--- src/rtl/ps2_kbd_pkg.sv ---
// Shared constants for the PS/2 keyboard scancode FIFO: register map,
// STATUS/CTRL bit positions and the scancode type.
package ps2_kbd_pkg;

    typedef logic [7:0] scancode_t;

    localparam logic [1:0] ADDR_DATA   = 2'd0;
    localparam logic [1:0] ADDR_STATUS = 2'd1;
    localparam logic [1:0] ADDR_CTRL   = 2'd2;
    localparam logic [1:0] ADDR_ERRCNT = 2'd3;

    localparam int ST_NEMPTY  = 0;
    localparam int ST_FULL    = 1;
    localparam int ST_OVF     = 2;
    localparam int ST_CNT_LSB = 8;

    localparam int CTRL_IRQ_EN  = 0;
    localparam int CTRL_CLR_OVF = 1;
    localparam int CTRL_FLUSH   = 2;

    // STATUS only has an 8-bit count field; deeper FIFOs pin it at 255.
    function automatic logic [7:0] sat_cnt8(input int unsigned cnt);
        logic [31:0] c;
        c = cnt;
        return (c > 32'd255) ? 8'hFF : c[7:0];
    endfunction

endpackage

--- src/rtl/sync_fifo.sv ---
// Single-clock FIFO with (log2(DEPTH)+1)-bit wrapping pointers; the storage
// array is not reset, only the pointers are.
module sync_fifo
    import ps2_kbd_pkg::*;
#(
    parameter int DEPTH = 16,
    parameter int WIDTH = 8
) (
    input  logic                       i_clk,
    input  logic                       i_rst_n,
    input  logic                       i_push,
    input  logic                       i_pop,
    input  logic                       i_flush,
    input  logic [WIDTH-1:0]           i_din,
    output logic [WIDTH-1:0]           o_dout,
    output logic [$clog2(DEPTH):0]     o_count,
    output logic                       o_full,
    output logic                       o_empty
);

    localparam int AW = $clog2(DEPTH);

    logic [WIDTH-1:0] mem [DEPTH];
    logic [AW:0]      wr_ptr;
    logic [AW:0]      rd_ptr;
    logic             rd_en;
    logic             wr_en;

    assign o_empty = (wr_ptr == rd_ptr);
    assign o_full  = (wr_ptr[AW] != rd_ptr[AW]) && (wr_ptr[AW-1:0] == rd_ptr[AW-1:0]);
    assign o_count = wr_ptr - rd_ptr;
    assign o_dout  = mem[rd_ptr[AW-1:0]];

    // A pop frees the slot this cycle, so a push into a full FIFO is legal then.
    assign rd_en = i_pop && !o_empty;
    assign wr_en = i_push && (!o_full || rd_en);

    always_ff @(posedge i_clk) begin
        if (wr_en) begin
            mem[wr_ptr[AW-1:0]] <= i_din;
        end
    end

    always_ff @(posedge i_clk or negedge i_rst_n) begin
        if (!i_rst_n) begin
            wr_ptr <= '0;
            rd_ptr <= '0;
        end else if (i_flush) begin
            wr_ptr <= '0;
            rd_ptr <= '0;
        end else begin
            if (wr_en) begin
                wr_ptr <= wr_ptr + (AW+1)'(1);
            end
            if (rd_en) begin
                rd_ptr <= rd_ptr + (AW+1)'(1);
            end
        end
    end

endmodule

--- src/rtl/ps2_kbd_fifo.sv ---
// PS/2 scancode receiver FIFO with a 4-register bus interface and level IRQ.
// Define PS2_KBD_FIFO_ERRCNT_EN to build in the frame-error counter.
module ps2_kbd_fifo
    import ps2_kbd_pkg::*;
#(
    parameter int DEPTH    = 16,
    parameter int ERRCNT_W = 8
) (
    input  logic        i_clk,
    input  logic        i_rst_n,
    input  logic [7:0]  i_kbd_code,
    input  logic        i_kbd_strobe,
    input  logic        i_kbd_err,
    input  logic        i_sel,
    input  logic        i_we,
    input  logic [1:0]  i_addr,
    input  logic [31:0] i_wdata,
    output logic [31:0] o_rdata,
    output logic        o_irq
);

    localparam int AW = $clog2(DEPTH);

    logic              kbd_low_q;
    logic              kbd_rise;
    logic              push;
    logic              pop;
    logic              flush;
    logic              rd_acc;
    logic              wr_acc;
    logic              ctrl_wr;
    logic              ovf;
    logic              irq_en;
    logic              full;
    logic              empty;
    logic [AW:0]       count;
    scancode_t         head;
    logic [ERRCNT_W-1:0] errcnt;
    logic [31:0]       rd_mux;
    logic              unused_wdata;

    assign unused_wdata = &{1'b0, i_wdata[31:3], 1'b0};

    // Holds "strobe was seen low"; clearing it on reset means a strobe that is
    // already high when reset releases is not taken as a new arrival.
    always_ff @(posedge i_clk or negedge i_rst_n) begin
        if (!i_rst_n) begin
            kbd_low_q <= 1'b0;
        end else begin
            kbd_low_q <= !i_kbd_strobe;
        end
    end

    assign kbd_rise = i_kbd_strobe && kbd_low_q;
    assign push     = kbd_rise && !i_kbd_err;

    assign rd_acc  = i_sel && !i_we;
    assign wr_acc  = i_sel && i_we;
    assign ctrl_wr = wr_acc && (i_addr == ADDR_CTRL);
    assign pop     = rd_acc && (i_addr == ADDR_DATA) && !empty;
    assign flush   = ctrl_wr && i_wdata[CTRL_FLUSH];

    sync_fifo #(
        .DEPTH (DEPTH),
        .WIDTH (8)
    ) u_fifo (
        .i_clk   (i_clk),
        .i_rst_n (i_rst_n),
        .i_push  (push),
        .i_pop   (pop),
        .i_flush (flush),
        .i_din   (i_kbd_code),
        .o_dout  (head),
        .o_count (count),
        .o_full  (full),
        .o_empty (empty)
    );

    always_ff @(posedge i_clk or negedge i_rst_n) begin
        if (!i_rst_n) begin
            irq_en <= 1'b0;
            ovf    <= 1'b0;
        end else begin
            if (ctrl_wr) begin
                irq_en <= i_wdata[CTRL_IRQ_EN];
            end
            if (ctrl_wr && i_wdata[CTRL_CLR_OVF]) begin
                ovf <= 1'b0;
            end else if (push && full && !pop && !flush) begin
                ovf <= 1'b1;
            end
        end
    end

`ifdef PS2_KBD_FIFO_ERRCNT_EN
    logic err_evt;
    assign err_evt = kbd_rise && i_kbd_err;

    always_ff @(posedge i_clk or negedge i_rst_n) begin
        if (!i_rst_n) begin
            errcnt <= '0;
        end else if (wr_acc && (i_addr == ADDR_ERRCNT)) begin
            errcnt <= '0;
        end else if (err_evt && (errcnt != '1)) begin
            errcnt <= errcnt + ERRCNT_W'(1);
        end
    end
`else
    assign errcnt = '0;
`endif

    always_comb begin
        rd_mux = '0;
        case (i_addr)
            ADDR_DATA: begin
                if (!empty) begin
                    rd_mux[7:0] = head;
                end
            end
            ADDR_STATUS: begin
                rd_mux[ST_NEMPTY]          = !empty;
                rd_mux[ST_FULL]            = full;
                rd_mux[ST_OVF]             = ovf;
                rd_mux[ST_CNT_LSB +: 8]    = sat_cnt8(32'(count));
            end
            ADDR_CTRL: begin
                rd_mux[CTRL_IRQ_EN] = irq_en;
            end
            default: begin
                rd_mux = 32'(errcnt);
            end
        endcase
    end

    always_ff @(posedge i_clk or negedge i_rst_n) begin
        if (!i_rst_n) begin
            o_rdata <= '0;
            o_irq   <= 1'b0;
        end else begin
            if (rd_acc) begin
                o_rdata <= rd_mux;
            end
            o_irq <= irq_en && (!empty || ovf);
        end
    end

endmodule

--- config.mk ---
export PLATFORM = asap7
export DESIGN_NAME = ps2_kbd_fifo
export DESIGN_NICKNAME = d
export VERILOG_FILES = /design/src/rtl/ps2_kbd_pkg.sv /design/src/rtl/sync_fifo.sv /design/src/rtl/ps2_kbd_fifo.sv
export SDC_FILE = /design/constraint.sdc
export NUM_CORES = 1
export LEC_CHECK = 0
export BUFFER_PORTS_ARGS = -buffer_cell BUFx2_ASAP7_75t_R
export CAP_MARGIN = 30
export CORE_AREA = 0.5 0.5 14.1 14.3
export CORNER = TC
export DETAILED_ROUTE_END_ITERATION = 10
export DIE_AREA = 0 0 14.6 14.8
export PLACE_DENSITY = 0.86
export SYNTH_ARGS = -nofsm -noshare
export SYNTH_HDL_FRONTEND = slang
export SYNTH_HIERARCHICAL = 1
export SYNTH_MINIMUM_KEEP_SIZE = 0
export SYNTH_SLANG_ARGS = --single-unit
--- constraint.sdc ---
# times in ps, capacitances in fF
create_clock -name i_clk -period 665 [get_ports i_clk]
set_clock_uncertainty 5 [all_clocks]
set_input_delay 66.5 -clock i_clk [delete_from_list [all_inputs] [get_ports i_clk]]
set_output_delay 66.5 -clock i_clk [all_outputs]
set_load 0.5 [all_outputs]
Yosys cells after proc, flatten, opt, wreduce, memory -nomap -nowiden
Memory sizes are Yosys's and may differ from the RTL's.
Index checks and enable logic that the tools add are counted.
- memory bits (writable): 128
- output and inout bits: 33
- memories: 1
- flip-flop bits (word level): 30
- add/subtract/negate cells: 3
- muxes and demuxes: 13
- reduce and logical (&&, ||, !) cells: 29
- eq/ne operators: 5
- memory list (memory ; words ; bits a word ; rd ports ; clocked after memory_dff ; write ports ; RTL line ; RTL):
    u_fifo.mem ; 16 ; 8 ; 1 ; 0 ; 1 ; sync_fifo.sv:23 ; logic [WIDTH-1:0] mem [DEPTH];
- operators with widths (operator ; number):
    5-bit two-way mux ; 6
    1-bit logical AND ; 16
    5-bit by 1-bit adder with 5-bit output, second input constant ; 2
    8-bit two-way mux ; 1
    1-bit zero test ; 7
    2-bit nonzero test ; 3
    5-bit == test ; 1
    5-bit subtractor ; 1
    4-bit == test ; 1
    1-bit two-way mux ; 4
    2-bit one-hot mux with 2 select lines ; 1
    1-bit one-hot mux with 3 select lines ; 1
    2-bit by 1-bit == test with 1-bit output, second input constant ; 1
    2-bit == test, second input constant ; 1
    2-bit zero test ; 1
    1-bit logical OR ; 2
    1-bit inequality test ; 1

Depth between registers and ports, before layout
Gate-level depths: netlist (run 1).
- word-level depth: 9
- gate-level depth with buffers: 14
- gate-level depth less buffers: 10

Hierarchy
Netlist (run 1), hierarchy kept.
- modules (own cells, without submodules) (module ; instances ; cells an instance ; sequential area each (µm²) ; area each (µm²)):
    sync_fifo ; 1 ; 789 ; 41.116 ; 104.772
    ps2_kbd_fifo ; 1 ; 91 ; 6.444 ; 12.568

Worst setup path before layout (run 1)
OpenSTA, ideal clock, no wires.
- path kind: reg2reg
- from: reg u_fifo.rd_ptr[2]
- to: reg u_fifo.wr_ptr[3]
- data required time: 641.0 ps
- data arrival time: 394.3 ps
- stages on the path, launching flop included: 14
- path slack: 246.7 ps
- cell sequence: DFFASRHQNx1 BUFx6f XOR2x2 OR5x1 INVx1 NOR2x1 AND4x2 BUFx6f INVx1 BUFx2 AO21x1 BUFx6f BUFx12f AND3x4
- word-level cells in the longest chain between the ends: 7
- elaborated cells between the ends (all ways): 10
- those cells by class: 2 x eq/ne; 8 x reduce/logical
- RTL lines (what ; RTL line ; RTL):
    start, declared ; sync_fifo.sv:25 ; logic [AW:0] rd_ptr;
    start signal, assigned ; sync_fifo.sv:56 ; rd_ptr <= rd_ptr + (AW+1)'(1);
    5-bit == test ; sync_fifo.sv:29 ; assign o_empty = (wr_ptr == rd_ptr);
    via empty ; ps2_kbd_fifo.sv:35 ; logic empty;
    1-bit zero test ; ps2_kbd_fifo.sv:60 ; assign pop = rd_acc && (i_addr == ADDR_DATA) && !empty;
    1-bit logical AND ; ps2_kbd_fifo.sv:60 ;
    via pop ; ps2_kbd_fifo.sv:27 ; logic pop;
    1-bit logical AND ; sync_fifo.sv:35 ; assign rd_en = i_pop && !o_empty;
    1-bit logical OR ; sync_fifo.sv:36 ; assign wr_en = i_push && (!o_full || rd_en);
    1-bit logical AND ; sync_fifo.sv:36 ;
    2-bit nonzero test (no line) ; n/a ;
    end signal, assigned ; sync_fifo.sv:53 ; wr_ptr <= wr_ptr + (AW+1)'(1);
    end, declared ; sync_fifo.sv:24 ; logic [AW:0] wr_ptr;
The timed path passes the listed nets, and every way through them passes these cells.
A chain may end at the register's enable or synchronous reset.

Worst setup path after layout (run 1)
- from: reg u_fifo.wr_ptr[2]
- to: reg u_fifo.wr_ptr[4]
- word-level cells in the longest chain between the ends: 7
- elaborated cells between the ends (all ways): 13
- those cells by class: 1 x add/sub; 2 x eq/ne; 2 x mux; 8 x reduce/logical
- RTL lines (what ; RTL line):
    5-bit == test * ; sync_fifo.sv:29
    via empty ; ps2_kbd_fifo.sv:35
    1-bit zero test * ; sync_fifo.sv:35, ps2_kbd_fifo.sv:60
    1-bit logical AND ; ps2_kbd_fifo.sv:60
    1-bit logical AND * ; sync_fifo.sv:35
    1-bit logical OR * ; sync_fifo.sv:36
    1-bit logical AND * ; sync_fifo.sv:36
    2-bit nonzero test (no line) * ; n/a
The timed path passes the listed nets; every way through them passes the cells marked *. The select of a mux whose other input is x is not followed.

==> summary.txt, run 1 <==
Status
  • Status: complete, no violations

Logic synthesis
  • Synthesized area: 117 um2
  • Post-synthesis sequential element count: 155
  • Top_reg_cell synth: DFFHQNx1
  • Synthesized instance count: 880
  • Synthesis warning total: 33
  • Fraction of registers with async set/reset: 0.174
  • Library cells used by synthesis: 38
  • Syn avg cell area: 0.133 um2
  • Register area share after synthesis: 0.405

STA
  • Final Cycle Share: 0.838
  • Final setup violation count: 0
  • Worst Max-Slew Pin Slew: 194 ps
  • RSZ-0062 raised after global routing: no
  • Setup WS post-layout: 108 ps
  • Final Hold Vio Count: 0
  • Fmax: 1790 MHz
  • Final period demand of the worst path: 557 ps
  • Fin Setup TNS: 0 ps
  • Relative slew slack: 0.394
  • Slew Viols, Final: 0

Pwr
  • P_leak: 0.0970 uW
  • Portion of total power attributed to combinational logic: 0.421
  • Clk pwr share: 0.171
  • Sw Pwr: 462 uW
  • Cell internal pwr: 958 uW
  • Register share of total power: 0.408
  • Tot Pwr: 1420 uW
  • Sw Share: 0.325
  • Pwr dens: 11900 nW/um2
  • VDD IR-drop max: 0.00331 V

Clocking
  • CTS Sinks: 155
  • Master cell of the clock root buffer: BUFx4
  • Clock-pin slew on the worst setup and hold paths: 16 ps
  • Post-CTS Setup Inserts: 0
  • Max H-tree Level: 4
  • CTS tree: done
  • Max Root-Sink Buffers: 2
  • Latest clock arrival within the worst-skew pair: 84 ps
  • Inserted Clock Buffers: 17

Placement
  • Post-DP HPWL: 1220 um
  • Count of input and output buffers: 32
  • Dpl ws: 117 ps
  • RePlAce Congestion: 0.577

Flow run
  • Max cap viols: 0

Routing
  • DRC: 0
  • 1st-iter DRT viols: 232
  • Initial DRT Pass Iterations: 4
  • DR vias/cell: 7.25
  • Per-cell routed wire length: 1.92 um
  • Drt total wl: 1930 um
  • Routed via count: 7292
  • Antenna viol nets, final: 0

Floorplanning
  • Die ar.: 216 um2
  • Io pins: 81
  • Die width: 14.6 um
  • Core Footprint: 183 um2
  • Rows: 50
  • Die Span Y: 14.8 um
  • Initial Util: 0.641

Worst setup path
  • Cells on worst reg2reg path: 9
  • CP Capture Type: flop
  • Crit Reg-Reg Startpoint: u_fifo/wr_ptr[2]
  • Startpoint types: flop
  • Flop2flop setup slack: 108 ps
  • Worst-path maximum fanout: 21
  • Crit path kind: reg2reg
  • CP required: 725 ps
  • Crit path DAT: 617 ps
  • Reg-to-Reg End: u_fifo/wr_ptr[4]

Worst hold path
  • Min-delay worst type: in2reg
  • Worst Hold Endpoint: kbd_low_q
  • Worst Min Path Start: i_kbd_strobe
  • Hold Path Depth: 3

Final layout
  • Layout cell share with drive strength beyond 1: 0.340
  • N_diodes: 0
  • Synth-to-Final Area Change: 1.54%
  • Final #Nets: 943
  • FILL cells: 956

GRT
  • First-pass GRT wire length: 3080 um
  • GR Util All Layers: 0.113
  • Largest net degree at the start of global routing: 85
  • Overflow left after global routing: 0
  • Vias in the first global route: 6455
logic make-up after synthesis:
group / Yosys count / synth area share
xor gates and xnor gates: 14 / 0.0195
and+or+nand+nor: 269 / 0.210
adders and majority gates: 4 / 0.00572
AOI/OAI and AO/OA: 243 / 0.224
buffers and inverters: 192 / 0.135
other: 3 / 0.00112
DFF: 155 / 0.405
cell type report:
type	instances	area [um2]	area share
tie	46	2.01	0.0169
clock inverter	8	0.714	0.00600
tap	100	2.92	0.0245
sequential	155	47.6	0.399
inverter	99	4.34	0.0365
clock buffer	24	4.32	0.0362
timing repair buffer	44	3.44	0.0289
multi-input combinational	530	53.8	0.452
cells in the mapped netlist, types with 7 or more instances:
cell type	instances	area [um2]
XNOR2x2	7	1.12
BUFx2	56	4.08
AND3x1	12	1.05
OA211x2	65	7.58
OR3x1	10	0.875
NAND2x1	201	17.6
DFFASRHQNx1	27	10.2
OA21x2	132	13.5
BUFx6f	20	2.92
BUFx12f	17	4.46
INVx1	98	4.29
DFFHQNx1	128	37.3
AND2x2	7	0.612
AO21x1	22	1.92
OA33x2	8	1.17
OR4x1	16	1.63
OR5x1	9	1.05
AO22x1	10	1.31
per-stage QoR:
stage | util | cells | instance area, um2 | hold WS, ps
after global routing | 0.651 | 1006 | 119 | 0.635
after global placement | 0.622 | 970 | 114 | 58.4
after floorplan | - | 923 | 119 | 40.3
after detailed placement | 0.622 | 970 | 114 | 57.4
final | 0.651 | 1006 | 119 | 4.52
after CTS | 0.651 | 1005 | 119 | 2.69
how the worst max path moves through the flow:
stage	startpoint	end	slack, ps
CTS	u_fifo/wr_ptr[2]	u_fifo/wr_ptr[4]	112
finish	u_fifo/wr_ptr[2]	u_fifo/wr_ptr[4]	108
detailed placement	u_fifo/wr_ptr[2]	u_fifo/wr_ptr[4]	117
floorplan	u_fifo/rd_ptr[2]	u_fifo/wr_ptr[3]	247
global route	u_fifo/wr_ptr[2]	u_fifo/wr_ptr[4]	93
global placement	u_fifo/wr_ptr[2]	u_fifo/wr_ptr[4]	124
critical path, stage by stage (launching register included):
cell and delay [ps]:
DFFASRHQNx1 106, XOR2x2 48, OR5x1 58, INVx1 30, NOR2x1 18, AND4x2 35
INVx1 69, AO21x1 101, XOR2x1 40, AND2x2 24
layer usage:
layer | part of all wire | vias up | wire (um) | global-route usage
M1 | - | 2880 | - | -
M2 | 0.39 | 3942 | 753 | 0.274
M3 | 0.50 | 415 | 959 | 0.227
M4 | 0.093 | 55 | 179 | 0.0224
M5 | 0.021 | 0 | 40 | 0.0288
M6 | 0 | 0 | 0 | 0
M7 | 0 | - | 0 | 0
flip-flops by register name, indices dropped and copies added, names as in the netlist:
signal,count
ovf,1
o_irq,1
o_rdata,13
kbd_low_q,1
irq_en,1
u_fifo/wr_ptr,5
u_fifo/rd_ptr,5
u_fifo/mem,128
power by group through the flow:
stage / Clock [uW] / Combinational (uW) / Sequential [uW]
after detailed placement: 0 / 590 / 587
after global routing: 252 / 623 / 586
after floorplan: 0 / 548 / 579
after CTS: 244 / 593 / 579
final: 243 / 597 / 579
after global placement: 0 / 585 / 587
repair_timing:
item | 4_1_cts | 5_1_grt
endpoints found under the hold margin | 29 | 1
hold buffers | 3 | 1
resized for setup | 0 | 0
endpoints found under the setup margin | 0 | 0
cell usage in the layout (no fill, tap or decap), types with 6 or more instances in the layout:
master | netlist | layout
AO21x1 | 22 | 22
OA211x2 | 65 | 65
AND2x2 | 7 | 7
AND3x1 | 12 | 12
TIEHIx1 | 2 | 27
DFFHQNx1 | 128 | 128
INVx1 | 98 | 98
OR4x1 | 16 | 16
XNOR2x2 | 7 | 7
OA21x2 | 132 | 132
BUFx2 | 56 | 39
BUFx10 | 0 | 17
TIELOx1 | 1 | 19
NAND2x1 | 201 | 201
DFFASRHQNx1 | 27 | 27
OR3x1 | 10 | 10
OR5x1 | 9 | 9
AO22x1 | 10 | 10
OA33x2 | 8 | 8
BUFx3 | 0 | 6
Note: power is estimated with default switching activity, not from simulation.
==> run 2, diff against run 1 <==
--- a/config.mk
+++ b/config.mk
@@ -7,11 +7,11 @@
 export LEC_CHECK = 0
 export BUFFER_PORTS_ARGS = -buffer_cell BUFx2_ASAP7_75t_R
 export CAP_MARGIN = 30
-export CORE_AREA = 0.5 0.5 14.1 14.3
+export CORE_AREA = 0.5 0.5 15.4 15.6
 export CORNER = TC
 export DETAILED_ROUTE_END_ITERATION = 10
-export DIE_AREA = 0 0 14.6 14.8
-export PLACE_DENSITY = 0.86
+export DIE_AREA = 0 0 15.9 16.1
+export PLACE_DENSITY = 0.77
 export SYNTH_ARGS = -nofsm -noshare
 export SYNTH_HDL_FRONTEND = slang
 export SYNTH_HIERARCHICAL = 1
==> constraint.sdc (replaced) <==
# times in ps, capacitances in fF
create_clock -name i_clk -period 510 [get_ports i_clk]
set_clock_uncertainty 5 [all_clocks]
set_input_delay 51 -clock i_clk [delete_from_list [all_inputs] [get_ports i_clk]]
set_output_delay 51 -clock i_clk [all_outputs]
set_load 0.5 [all_outputs]
==> run 2 against run 1 <==
Net effect:
- global-route usage is 1.6 points lower
- critical path depth is 1 lower
- critical endpoint is now o_rdata[0]
- setup slack worse by 110 ps
- largest cell class unchanged
- count of clock-buffer cells in the layout is 2 lower
- sequential share of layout area is 0.84 points lower
- register-to-register slack worse by 110 ps
- design area is 2.1% higher
- hold slack worse by 0.097 ps
==> summary.txt, run 2 (same netlist as run 1, synthesis figures left out) <==
Status
  • Status: complete, no violations

STA
  • Slew Viols, Final: 0 (unchanged)
  • Final Hold Vio Count: 0 (unchanged)
  • Final Cycle Share: 0.998 (+0.160)
  • Fin Setup TNS: 0 ps (unchanged)
  • Final hold slack: 4.42 ps (-0.0967 ps)
  • Final setup violation count: 0 (unchanged)
  • Relative slew slack: 0.348 (-0.0462)
  • Final period demand of the worst path: 509 ps (-48.1 ps)
  • Setup WS post-layout: 0.778 ps (-107 ps)
  • Fmax: 1960 MHz (+9.5%)
  • RSZ-0062 raised after global routing: no
  • Worst Max-Slew Pin Slew: 209 ps (+14.8 ps)

Worst setup path
  • CP required: 585 ps (-140 ps)
  • Crit path DAT: 584 ps (-33 ps)
  • Critical Path Slowest Stage Cell: INVx1
  • CP Capture Type: flop
  • Crit path kind: reg2reg
  • Cell Chain, Critical Path: BUFx6f > INVx1 > OA211x2 > OR4x1 > AND3x1 > OR2x2 > AO32x1 > OA21x2
  • Crit-path max cell delay: 115 ps (+9 ps)
  • Cells on worst reg2reg path: 8 (-1)
  • Worst-path maximum fanout: 84 (+300%)
  • Startpoint types: flop

Routing
  • Routed wl M4: 154 um (-14%)
  • 1st-iter DRT viols: 225 (-3.0%)
  • Routed wl M3: 975 um (+1.7%)
  • Initial DRT Pass Iterations: 4 (unchanged)
  • Drt total wl: 2020 um (+4.3%)
  • Per-cell routed wire length: 1.97 um (+2.6%)
  • Antenna viol nets, final: 0 (unchanged)
  • DRC: 0 (unchanged)
  • Routed via count: 7292 (unchanged)
  • WL M2: 851 um (+13%)
  • DR vias/cell: 7.13 (-1.7%)

Final layout
  • Leading cell type in the layout, fill and taps excluded: NAND2x1
  • Max reg flops: 128 (unchanged)
  • Area of the multi-input gates: 53.8 um2 (unchanged)
  • Commonest cells after routing, fill and taps aside: 201 x NAND2x1, 132 x OA21x2, 128 x DFFHQNx1, 98 x INVx1, 65 x OA211x2
  • Layout cell share with drive strength beyond 1: 0.345 (+0.00506)
  • FILL cells: 1107 (+16%)
  • Synth-to-Final Area Change: 3.71%
  • Register area: 47.6 um2 (unchanged)
  • N_diodes: 0 (unchanged)
  • Final #Nets: 950 (+0.74%)

Pwr
  • Pwr dens: 15700 nW/um2 (+32%)
  • P_leak: 0.0998 uW (+2.8%)
  • Tot Pwr: 1910 uW (+34%)
  • VDD IR-drop max: 0.00598 V (+81%)

GRT
  • GR Util All Layers: 0.0974 (-0.0158)
  • Largest net degree at the start of global routing: 85 (unchanged)
  • Overflow left after global routing: 0 (unchanged)
  • First-pass GRT wire length: 3150 um (+2.5%)
  • Vias in the first global route: 6315 (-2.2%)

Worst hold path
  • Hold Path Depth: 4 (+1)
  • Min-delay worst type: in2reg

Floorplanning
  • Core Footprint: 221 um2 (+21%)
  • Die ar.: 256 um2 (+18%)
  • Die Span Y: 16.1 um (+8.8%)
  • Rows: 55 (+10%)
  • Initial Util: 0.532 (-0.109)
  • Die width: 15.9 um (+8.9%)
  • Io pins: 81 (unchanged)

Placement
  • Count of input and output buffers: 32 (unchanged)
  • RePlAce Congestion: 0.552 (-4.2%)
  • Post-DP HPWL: 1280 um (+4.6%)
  • Dpl ws: 26.4 ps (-91.0 ps)

Clocking
  • CTS tree: done
  • Master cell of the clock root buffer: BUFx4
  • Inserted Clock Buffers: 17 (unchanged)
  • Clock-pin slew on the worst setup and hold paths: 17 ps (about the same)
  • Max Root-Sink Buffers: 2 (unchanged)
  • Post-CTS Setup Inserts: 0 (unchanged)
  • Max H-tree Level: 4 (unchanged)
  • CTS Sinks: 155 (unchanged)
  • Latest clock arrival within the worst-skew pair: 87 ps (+3 ps)

Flow run
  • Max cap viols: 0 (unchanged)
==> run 2: cell types whose count changed in the layout (fill, tap and decap cells not counted), sizes merged <==
| cell | before | now |
|---|---|---|
| CKINVDC | 0 | 3 |
| INV | 107 | 106 |
| BUF | 68 | 73 |
==> run 2: worst paths after layout <==
kind,start,slack (ps),endpoint
min reg2reg,irq_en,60,o_irq
max in group asynchronous,i_rst_n,455,u_fifo/rd_ptr[1]
min,i_kbd_strobe,4,kbd_low_q
max reg2reg,u_fifo/rd_ptr[1],0.8,o_rdata[0]
max,u_fifo/rd_ptr[1],0.8,o_rdata[0]
min in group asynchronous,i_rst_n,10,o_rdata[6]
==> run 2: timing repair <==
action,CTS,global route
hold buffers,9,0
endpoints found under the hold margin,31,0
gates resized for setup,0,0
==> run 2: stage by stage <==
stage	cells	instance area [um2]	utilization
final	1023	122	0.552
after global routing	1023	122	0.552
after CTS	1023	122	0.552
after detailed placement	982	114	0.518
after global placement	982	114	0.518
after floorplan	923	119	-
==> run 2: area by class of cell <==
class,count,area share
sequential,155,0.391
inverter,99,0.0357
timing repair buffer,51,0.0327
clock buffer,22,0.0418
tap,110,0.0264
tie,46,0.0165
clock inverter,10,0.0137
multi-input combinational,530,0.442
==> run 2: critical path: cells and delay by family, from the launching register on <==
kind	cells	cell delay (ps)
AND/OR/NAND/NOR	3	85
AO/OA/AOI/OAI	3	135
flip-flops	1	65
buffers and inverters	2	153
==> run 2: power breakdown <==
part | internal, uW | switching [uW] | total, uW
registers | 633 | 113 | 745
clock network | 224 | 154 | 378
logic | 441 | 345 | 785
==> run 2: metal layers <==
metal  GRT usage  vias up  part of all wire
M7             0        -                 0
M1             -     2891                 -
M2         0.249     3985              0.42
M4        0.0245       47             0.076
M3         0.185      369              0.48
M6             0        0                 0
M5        0.0206        0             0.017
==> run 3, diff against run 2 <==
--- a/config.mk
+++ b/config.mk
@@ -11,6 +11,7 @@
 export CORNER = TC
 export DETAILED_ROUTE_END_ITERATION = 10
 export DIE_AREA = 0 0 15.9 16.1
+export HOLD_SLACK_MARGIN = 6.0
 export PLACE_DENSITY = 0.77
 export SYNTH_ARGS = -nofsm -noshare
 export SYNTH_HDL_FRONTEND = slang
==> run 3 against run 2 <==
Net effect:
- final cell count up 0.78%
- utilization up 0.26 points
- critical path type unchanged
- sequential power is essentially flat
- wire length increased by 0.40%
- via count increased by 0.55%
- sequential share of layout area is 0.19 points lower
==> summary.txt, run 3 (same netlist as run 1, synthesis figures left out) <==
Status
  • Status: complete, no violations

STA
  • Final period demand of the worst path: 507 ps (-2.45 ps)
  • Fmax: 1970 MHz (+0.48%)
  • Fin Setup TNS: 0 ps (unchanged)
  • Final hold slack: 9.74 ps (+5.32 ps)
  • Relative slew slack: 0.354 (+0.00668)
  • Worst Max-Slew Pin Slew: 207 ps (-2.14 ps)
  • Slew Viols, Final: 0 (unchanged)
  • Final setup violation count: 0 (unchanged)
  • Final Hold Vio Count: 0 (unchanged)
  • RSZ-0062 raised after global routing: no
  • Final Cycle Share: 0.994 (-0.00481)

Floorplanning
  • Die ar.: 256 um2 (unchanged)
  • Initial Util: 0.532 (unchanged)
  • Core Footprint: 221 um2 (unchanged)
  • Die Span Y: 16.1 um (unchanged)
  • Die width: 15.9 um (unchanged)
  • Rows: 55 (unchanged)
  • Io pins: 81 (unchanged)

Routing
  • 1st-iter DRT viols: 199 (-12%)
  • Initial DRT Pass Iterations: 4 (unchanged)
  • Routed via count: 7332 (+0.55%)
  • Drt total wl: 2020 um (+0.40%)
  • Antenna viol nets, final: 0 (unchanged)
  • DR vias/cell: 7.11 (-0.23%)
  • DRC: 0 (unchanged)
  • Per-cell routed wire length: 1.96 um (-0.38%)

Worst setup path
  • Crit path kind: reg2reg
  • Critical Path Slowest Stage Cell: INVx1
  • Startpoint types: flop
  • Worst-path maximum fanout: 84 (unchanged)
  • Cell Chain, Critical Path: BUFx6f > INVx1 > OA211x2 > OR4x1 > AND3x1 > OR2x2 > AO32x1 > OA21x2
  • Crit-path max cell delay: 115 ps (about the same)
  • CP required: 585 ps (about the same)
  • Crit path DAT: 581 ps (-2 ps)
  • CP Capture Type: flop

Placement
  • Count of input and output buffers: 32 (unchanged)
  • RePlAce Congestion: 0.552 (unchanged)
  • Post-DP HPWL: 1280 um (unchanged)
  • Dpl cells: 982 (unchanged)

Final layout
  • N_diodes: 0 (unchanged)
  • Leading cell type in the layout, fill and taps excluded: NAND2x1
  • Max reg flops: 128 (unchanged)
  • Final #Nets: 958 (+0.84%)
  • Area of the multi-input gates: 53.8 um2 (unchanged)
  • Fin cells: 1031 (+0.78%)
  • Layout cell share with drive strength beyond 1: 0.351 (+0.00569)
  • Synth-to-Final Area Change: 4.21%
  • Register area: 47.6 um2 (unchanged)
  • Commonest cells after routing, fill and taps aside: 201 x NAND2x1, 132 x OA21x2, 128 x DFFHQNx1, 98 x INVx1, 65 x OA211x2
  • FILL cells: 1102 (-0.45%)

Clocking
  • CTS Sinks: 155 (unchanged)
  • Inserted Clock Buffers: 17 (unchanged)
  • Post-CTS Setup Inserts: 0 (unchanged)
  • Max Root-Sink Buffers: 2 (unchanged)
  • Max H-tree Level: 4 (unchanged)
  • Clock-pin slew on the worst setup and hold paths: 17 ps (about the same)
  • Master cell of the clock root buffer: BUFx4
  • CTS tree: done
  • Latest clock arrival within the worst-skew pair: 87 ps (about the same)

Pwr
  • Pwr dens: 15600 nW/um2 (-0.41%)
  • VDD IR-drop max: 0.00599 V (+0.13%)
  • P_leak: 0.100 uW (+0.60%)

GRT
  • First-pass GRT wire length: 3160 um (+0.19%)
  • Vias in the first global route: 6335 (+0.32%)
  • Overflow left after global routing: 0 (unchanged)
  • Largest net degree at the start of global routing: 85 (unchanged)
  • GR Util All Layers: 0.0977 (+0.000220)

Worst hold path
  • Min-delay worst type: in2async

Flow run
  • Max cap viols: 0 (unchanged)
[run 3: what timing repair did]
| action | CTS | global route |
|---|---|---|
| resized for setup | 0 | 0 |
| hold buffers | 13 | 4 |
| setup endpoints to repair | 0 | 0 |
| endpoints found under the hold margin | 32 | 8 |
[run 3: routing by layer]
layer	track usage	up-vias	routed length (um)
M1	-	2907	-
M2	0.250	3988	841
M3	0.185	387	978
M4	0.0245	50	165
M5	0.0212	0	39
M6	0	0	0
M7	0	-	0
[run 3: cell type report]
| class | instances | share of cell area |
|---|---|---|
| clock inverter | 10 | 0.0136 |
| multi-input combinational | 530 | 0.440 |
| tap | 110 | 0.0262 |
| inverter | 99 | 0.0355 |
| tie | 46 | 0.0165 |
| timing repair buffer | 59 | 0.0373 |
| sequential | 155 | 0.389 |
| clock buffer | 22 | 0.0416 |
[run 3: power breakdown]
group	switching (uW)	internal, uW
clock network	154	224
registers	113	633
logic	345	441
[run 3: critical path, delay by kind of cell (launching register included)]
| family | cells | cell delay, ps |
|---|---|---|
| compound gates | 3 | 135 |
| flops | 1 | 65 |
| buf+inv | 2 | 152 |
| simple gates | 3 | 84 |
[run 3: final timing paths]
kind                       cells after the start  slack (ps)               end              from
max                                            8           3        o_rdata[0]  u_fifo/rd_ptr[1]
min reg2reg                                    1          60             o_irq            irq_en
max in group asynchronous                      3         455  u_fifo/rd_ptr[1]           i_rst_n
max reg2reg                                    8           3        o_rdata[0]  u_fifo/rd_ptr[1]
min                                            3          10        o_rdata[6]           i_rst_n
min in group i_clk                             2          11  u_fifo/mem[6][4]     i_kbd_code[4]
[run 3: through the flow]
stage / setup slack (ps) / util / power [uW] / instance area [um2]
floorplan: 91.7 / - / 1470 / 119
global placement: 31.2 / 0.518 / 1530 / 114
detailed placement: 26.4 / 0.518 / 1530 / 114
CTS: 26.7 / 0.553 / 1910 / 122
global route: 4.92 / 0.555 / 1970 / 122
finish: 3.23 / 0.555 / 1910 / 122
